### config.mk
export PLATFORM = asap7
export DESIGN_NAME = axis_packet_fifo_flat
export DESIGN_NICKNAME = d
export VERILOG_FILES = /design/src/rtl/axis_packet_fifo_if.sv /design/src/rtl/axis_packet_fifo.sv /design/src/flat_wrapper.sv
export SDC_FILE = /design/constraint.sdc
export NUM_CORES = 2
export LEC_CHECK = 0
export BUFFER_PORTS_ARGS = -buffer_cell BUFx2_ASAP7_75t_R
export CORE_UTILIZATION = 35
export CORNER = BC
export DETAILED_ROUTE_END_ITERATION = 12
export GPL_TIMING_DRIVEN = 0
export MAX_ROUTING_LAYER = M5
export PLACE_DENSITY = 0.53
export REMOVE_ABC_BUFFERS = 1
export SETUP_SLACK_MARGIN = 40.0
export SYNTH_ARGS = -nofsm -noshare
export SYNTH_HDL_FRONTEND = slang
export SYNTH_SLANG_ARGS = --single-unit
### constraint.sdc
# times in ps, capacitances in fF
create_clock -name clk -period 680 [get_ports clk]
set_clock_uncertainty 20 [all_clocks]
set_input_delay 102 -clock clk [delete_from_list [all_inputs] [get_ports clk]]
set_output_delay 102 -clock clk [all_outputs]
set_load 2 [all_outputs]
### src/rtl/axis_packet_fifo_if.sv
// AXI-Stream beat bundle used on both sides of axis_packet_fifo.
// The master drives valid/last/data and the slave drives ready.
interface axis_packet_fifo_if #(
    parameter int AXIS_BYTES = 1
) ();
    logic                    tvalid;
    logic                    tready;
    logic                    tlast;
    logic [AXIS_BYTES*8-1:0] tdata;

    modport master (output tvalid, output tlast, output tdata, input tready);
    modport slave  (input tvalid, input tlast, input tdata, output tready);
endinterface

### src/rtl/axis_packet_fifo.sv
// Store-and-forward AXI-Stream FIFO: a packet becomes visible downstream only after its tlast beat is stored.
// Define AXIS_PACKET_FIFO_DROP_EN to drop overflowing packets whole instead of back-pressuring the source.
module axis_packet_fifo #(
    parameter int AXIS_BYTES = 1,
    parameter int DEPTH      = 256
) (
    input  logic                      clk,
    input  logic                      areset,
    axis_packet_fifo_if.slave         axis_i,
    axis_packet_fifo_if.master        axis_o,
    output logic [$clog2(DEPTH):0]    occupancy,
    output logic                      dropped
);
    localparam int ADDR_W = $clog2(DEPTH);
    localparam int DATA_W = AXIS_BYTES * 8;
    localparam logic [ADDR_W:0] FULL_LEVEL = (ADDR_W + 1)'(DEPTH);
    localparam logic [ADDR_W:0] PTR_ONE    = (ADDR_W + 1)'(1);

    logic [DATA_W:0] mem [DEPTH];
    logic [ADDR_W:0] wr_ptr;
    logic [ADDR_W:0] commit_ptr;
    logic [ADDR_W:0] rd_ptr;
    logic            ready_en;
    logic            full;
    logic            in_accept;
    logic            do_write;
    logic            rewind;
    logic            do_load;

    assign occupancy = wr_ptr - rd_ptr;
    assign full      = (occupancy == FULL_LEVEL);
    assign in_accept = axis_i.tvalid && axis_i.tready;

    // Input side stays closed until the first clock edge after reset release.
    always_ff @(posedge clk or posedge areset) begin
        if (areset) begin
            ready_en <= 1'b0;
        end else begin
            ready_en <= 1'b1;
        end
    end

`ifdef AXIS_PACKET_FIFO_DROP_EN
    typedef enum logic {ST_PASS, ST_DROP} drop_state_t;

    drop_state_t state;
    drop_state_t state_next;
    logic        drop_pulse_next;

    always_ff @(posedge clk or posedge areset) begin
        if (areset) begin
            state   <= ST_PASS;
            dropped <= 1'b0;
        end else begin
            state   <= state_next;
            dropped <= drop_pulse_next;
        end
    end

    // A beat hitting a full buffer condemns the rest of its packet through tlast.
    always_comb begin
        state_next = state;
        case (state)
            ST_PASS: if (in_accept && full && !axis_i.tlast) state_next = ST_DROP;
            ST_DROP: if (in_accept && axis_i.tlast)          state_next = ST_PASS;
            default: state_next = ST_PASS;
        endcase
    end

    always_comb begin
        do_write        = in_accept && (state == ST_PASS) && !full;
        rewind          = in_accept && (state == ST_PASS) && full;
        drop_pulse_next = in_accept && axis_i.tlast && ((state == ST_DROP) || full);
    end

    assign axis_i.tready = ready_en;
`else
    assign do_write      = in_accept;
    assign rewind        = 1'b0;
    assign dropped       = 1'b0;
    assign axis_i.tready = ready_en && !full;
`endif

    // Rewinding to commit_ptr discards only the packet in progress; committed data is untouched.
    always_ff @(posedge clk or posedge areset) begin
        if (areset) begin
            wr_ptr     <= '0;
            commit_ptr <= '0;
        end else begin
            if (rewind) begin
                wr_ptr <= commit_ptr;
            end else if (do_write) begin
                wr_ptr <= wr_ptr + PTR_ONE;
            end
            if (do_write && axis_i.tlast) begin
                commit_ptr <= wr_ptr + PTR_ONE;
            end
        end
    end

    always_ff @(posedge clk) begin
        if (do_write) begin
            mem[wr_ptr[ADDR_W-1:0]] <= {axis_i.tlast, axis_i.tdata};
        end
    end

    assign do_load = (rd_ptr != commit_ptr) && (!axis_o.tvalid || axis_o.tready);

    // Single output register; a stalled beat holds its data until the handshake.
    always_ff @(posedge clk or posedge areset) begin
        if (areset) begin
            rd_ptr       <= '0;
            axis_o.tvalid <= 1'b0;
            axis_o.tlast  <= 1'b0;
            axis_o.tdata  <= '0;
        end else if (do_load) begin
            {axis_o.tlast, axis_o.tdata} <= mem[rd_ptr[ADDR_W-1:0]];
            axis_o.tvalid <= 1'b1;
            rd_ptr        <= rd_ptr + PTR_ONE;
        end else if (axis_o.tready) begin
            axis_o.tvalid <= 1'b0;
        end
    end
endmodule

### src/flat_wrapper.sv
// flat-port wrapper written by rule: the top's interface ports become plain ports
module axis_packet_fifo_flat 
#(
    parameter int AXIS_BYTES = 1,
    parameter int DEPTH      = 256
)
  (clk, areset, occupancy, dropped, axis_i_tvalid, axis_i_tlast, axis_i_tdata, axis_i_tready, axis_o_tvalid, axis_o_tlast, axis_o_tdata, axis_o_tready);
  axis_packet_fifo_if #(.AXIS_BYTES(AXIS_BYTES)) axis_i_i ();
  axis_packet_fifo_if #(.AXIS_BYTES(AXIS_BYTES)) axis_o_i ();
  input  logic clk;
  input  logic areset;
  output logic [$clog2(DEPTH):0] occupancy;
  output logic dropped;
  input wire logic [$bits(axis_i_i.tvalid)-1:0] axis_i_tvalid;
  input wire logic [$bits(axis_i_i.tlast)-1:0] axis_i_tlast;
  input wire logic [$bits(axis_i_i.tdata)-1:0] axis_i_tdata;
  output wire logic [$bits(axis_i_i.tready)-1:0] axis_i_tready;
  output wire logic [$bits(axis_o_i.tvalid)-1:0] axis_o_tvalid;
  output wire logic [$bits(axis_o_i.tlast)-1:0] axis_o_tlast;
  output wire logic [$bits(axis_o_i.tdata)-1:0] axis_o_tdata;
  input wire logic [$bits(axis_o_i.tready)-1:0] axis_o_tready;
  assign axis_i_i.tvalid = axis_i_tvalid;
  assign axis_i_i.tlast = axis_i_tlast;
  assign axis_i_i.tdata = axis_i_tdata;
  assign axis_i_tready = axis_i_i.tready;
  assign axis_o_tvalid = axis_o_i.tvalid;
  assign axis_o_tlast = axis_o_i.tlast;
  assign axis_o_tdata = axis_o_i.tdata;
  assign axis_o_i.tready = axis_o_tready;
  axis_packet_fifo #(.AXIS_BYTES(AXIS_BYTES), .DEPTH(DEPTH)) u_core (.clk(clk), .areset(areset), .axis_i(axis_i_i), .axis_o(axis_o_i), .occupancy(occupancy), .dropped(dropped));
endmodule
==> flow_summary.toml <==
[detailed_routing]
routed_wirelength_um = 54100
dr.pass1.iters = 5
via_count = 125945
route.detailed.drc = 0
antenna_left = 0
wl_per_cell_um = 3.92
drt_iter0_markers = 2901
vias_per_cell = 9.13

[synth]
synth_area_sq_um = 1690
syn_area_per_cell_sq_um = 0.126
synth_ff_type = "DFFHQNx1"
synth_area_leader_cell = "DFFHQNx1"
yosysMostFrequentCell = "NAND2x1"
synthesis.instances = 13411
yosys_warnings = 1
synthArstFlopShare = 0.0162
synth_top_area_frac = 0.398
ys_seq_elements = 2342
ys_seq_area_frac = 0.407
yosys-top-cells-area = "DFFHQNx1, NAND2x1, OA21x2, OA211x2, BUFx2"
synth_cell_type_count = 49
synth_common_cells = "NAND2x1, DFFHQNx1, OA21x2"

[flow_run]
drv_cap = 1

[critical_path]
cp-start-kind = "flop"
critPathSlowestCell = "DFFASRHQNx1"
path_class = "flop to flop"
crit_required_ps = 747
cp.arrival_ps = 735
critPathMaxStageDelay_ps = 48
end_kind = "flop"
cpMostUsedCell = "BUFx16f"
crit_path_max_fanout = 7

[finish]
nNetsFinal = 12948
n_fill_cell = 22069
final-seq-area_sq_um = 686
multi_input_comb_area_sq_um = 862
antennaDiodeCount = 0
utilization = 0.378
syn_to_final_growth_pct = 7.49
layout-drive-gt1-share = 0.319

[sta]
fin_tns_setup_ps = 0
max_freq_mhz = 1500
setup_violations = 0
slew_headroom = 0.0383
timing.final.crit_share = 0.983
holdWs_ps = 16.7
finalCriticalPeriod_ps = 668
max_slew.worst_pin.slew_ps = 308
hold_viol_final = 0
rsz0062_at_grt = "true"
slew_viol_final = 0

[floorplanning]
die_y_um = 71.4
core_area_sq_um = 4790
rows = 256
ios = 34
initial_core_util = 0.352
die_w_um = 71.4
die_area_sq_um = 5100

[cts]
cts_tree = "built"
cts_buffer_depth = 4
cts_buffers = 134
clk_latency_ps = 100
htree_levels = 4
cts_num_sinks = 2342
cts_root_buf = "BUFx16f"
clk_pin_slew_worst_paths_ps = 16

[power_and_ir_drop]
power.density_nw_per_um2 = 13100
leakage_nw = 1310
vdd_drop_max_v = 0.00616

[worst_hold_path]
worstHoldPathType = "flop to flop"

[placed_design]
gp_congestion = 0.613
dp_hpwl_um = 32700
portBuffers = 32

[status]
violations = "capacitance limit"
status = "complete, but fails checks"

[global_routing]
overflow = 0
grt_max_degree = 79
grt_pass1_wl_um = 72500
first_global_vias = 101363
track_usage = 0.154
[final timing paths]
kind,startpoint,to,slack (ps),cells past startpoint
worst min-delay path,u_core.mem[244][8],u_core.mem[244][8],17,1
max in group asynchronous,areset,u_core.commit_ptr[2],534,2
worst max-delay path,u_core.rd_ptr[0],u_core.mem[65][4],12,31
min in group asynchronous,areset,u_core.axis_o.tdata[1],47,2
worst max register to register,u_core.rd_ptr[0],u_core.mem[65][4],12,31
worst min register to register,u_core.mem[244][8],u_core.mem[244][8],17,1
[kinds of logic after synthesis]
logic type / synth area share
buf+inv: 0.0876
other cells: 0.0000519
simple gates: 0.233
flops: 0.407
xor+xnor: 0.00334
compound gates: 0.268
fa+ha+maj: 0.000199
[placed cells by master, fill, tap and decap left out, drive strengths merged, types with 114 or more instances in the layout]
cell type  Yosys  layout
OR5          114     114
OR4          113     117
AND3         507     507
AO21         758     758
INV         1283    1300
OR3          718     763
NOR2         167     171
DFFHQN      2304    2304
AO31         166     167
OA21        1873    1873
OA211       1055    1055
BUF         1218     715
NAND2       2688    2697
[report_power, final]
part / internal [mW] / switching (mW) / leakage, nW
sequential: 6.91 / 0.637 / 323
combinational: 5.22 / 5.85 / 916
clock: 3.10 / 2.01 / 73.4
[repair_timing]
| item | CTS | global route |
|---|---|---|
| setup buffers | 41 | 45 |
| hold endpoints to repair | 85 | 0 |
| gates cloned | 52 | 73 |
| hold buffers | 17 | 0 |
| pin swaps | 35 | 105 |
| gates resized for setup | 83 | 141 |
| setup endpoints to repair | 2337 | 1552 |
[state kept, by name, indices dropped and copies added (netlist names)]
name,flops
u_core.mem,2304
u_core.commit_ptr,9
u_core.rd_ptr,9
u_core.wr_ptr,9
u_core.axis_o.tdata,8
u_core.axis_o.tlast,1
u_core.axis_o.tvalid,1
u_core.ready_en,1
[routing by layer]
layer	track usage	up-vias	wire length [um]
M7	-	-	0
M1	-	44466	-
M3	0.243	7093	26100
M4	0.0185	420	4710
M6	-	0	0
M5	0.0101	0	639
M2	0.302	73966	22700
[worst max-delay path, delay by kind of cell, from the launching register on]
| family | cells | cell delay [ps] |
|---|---|---|
| buf+inv | 21 | 321 |
| simple gates | 5 | 98 |
| flops | 1 | 48 |
| xor+xnor | 2 | 47 |
| compound gates | 2 | 41 |
| fa+ha+maj | 1 | 24 |
[cell type report]
class,count,area share
clock buffers,213,0.0392
tie cells,40,0.000965
repair buffers,502,0.0610
flip-flops and latches,2342,0.379
inverters,1283,0.0315
repair inverters,2,0.000129
clock inverters,17,0.000909
multi-input cells,8629,0.475
well taps,770,0.0124
[per-stage QoR]
step	instance area [sq um]	std cells	worst slack [ps]	total power [mW]
CTS	1790	13678	7.07	23.5
detailed placement	1710	13338	-371	18.3
floorplan	1600	12231	-10536	13.8
global placement	1620	13033	-17934	14.8
finish	1810	13798	11.8	23.7
global route	1810	13798	6.95	24.1
Power figures use the tool's default switching activity.
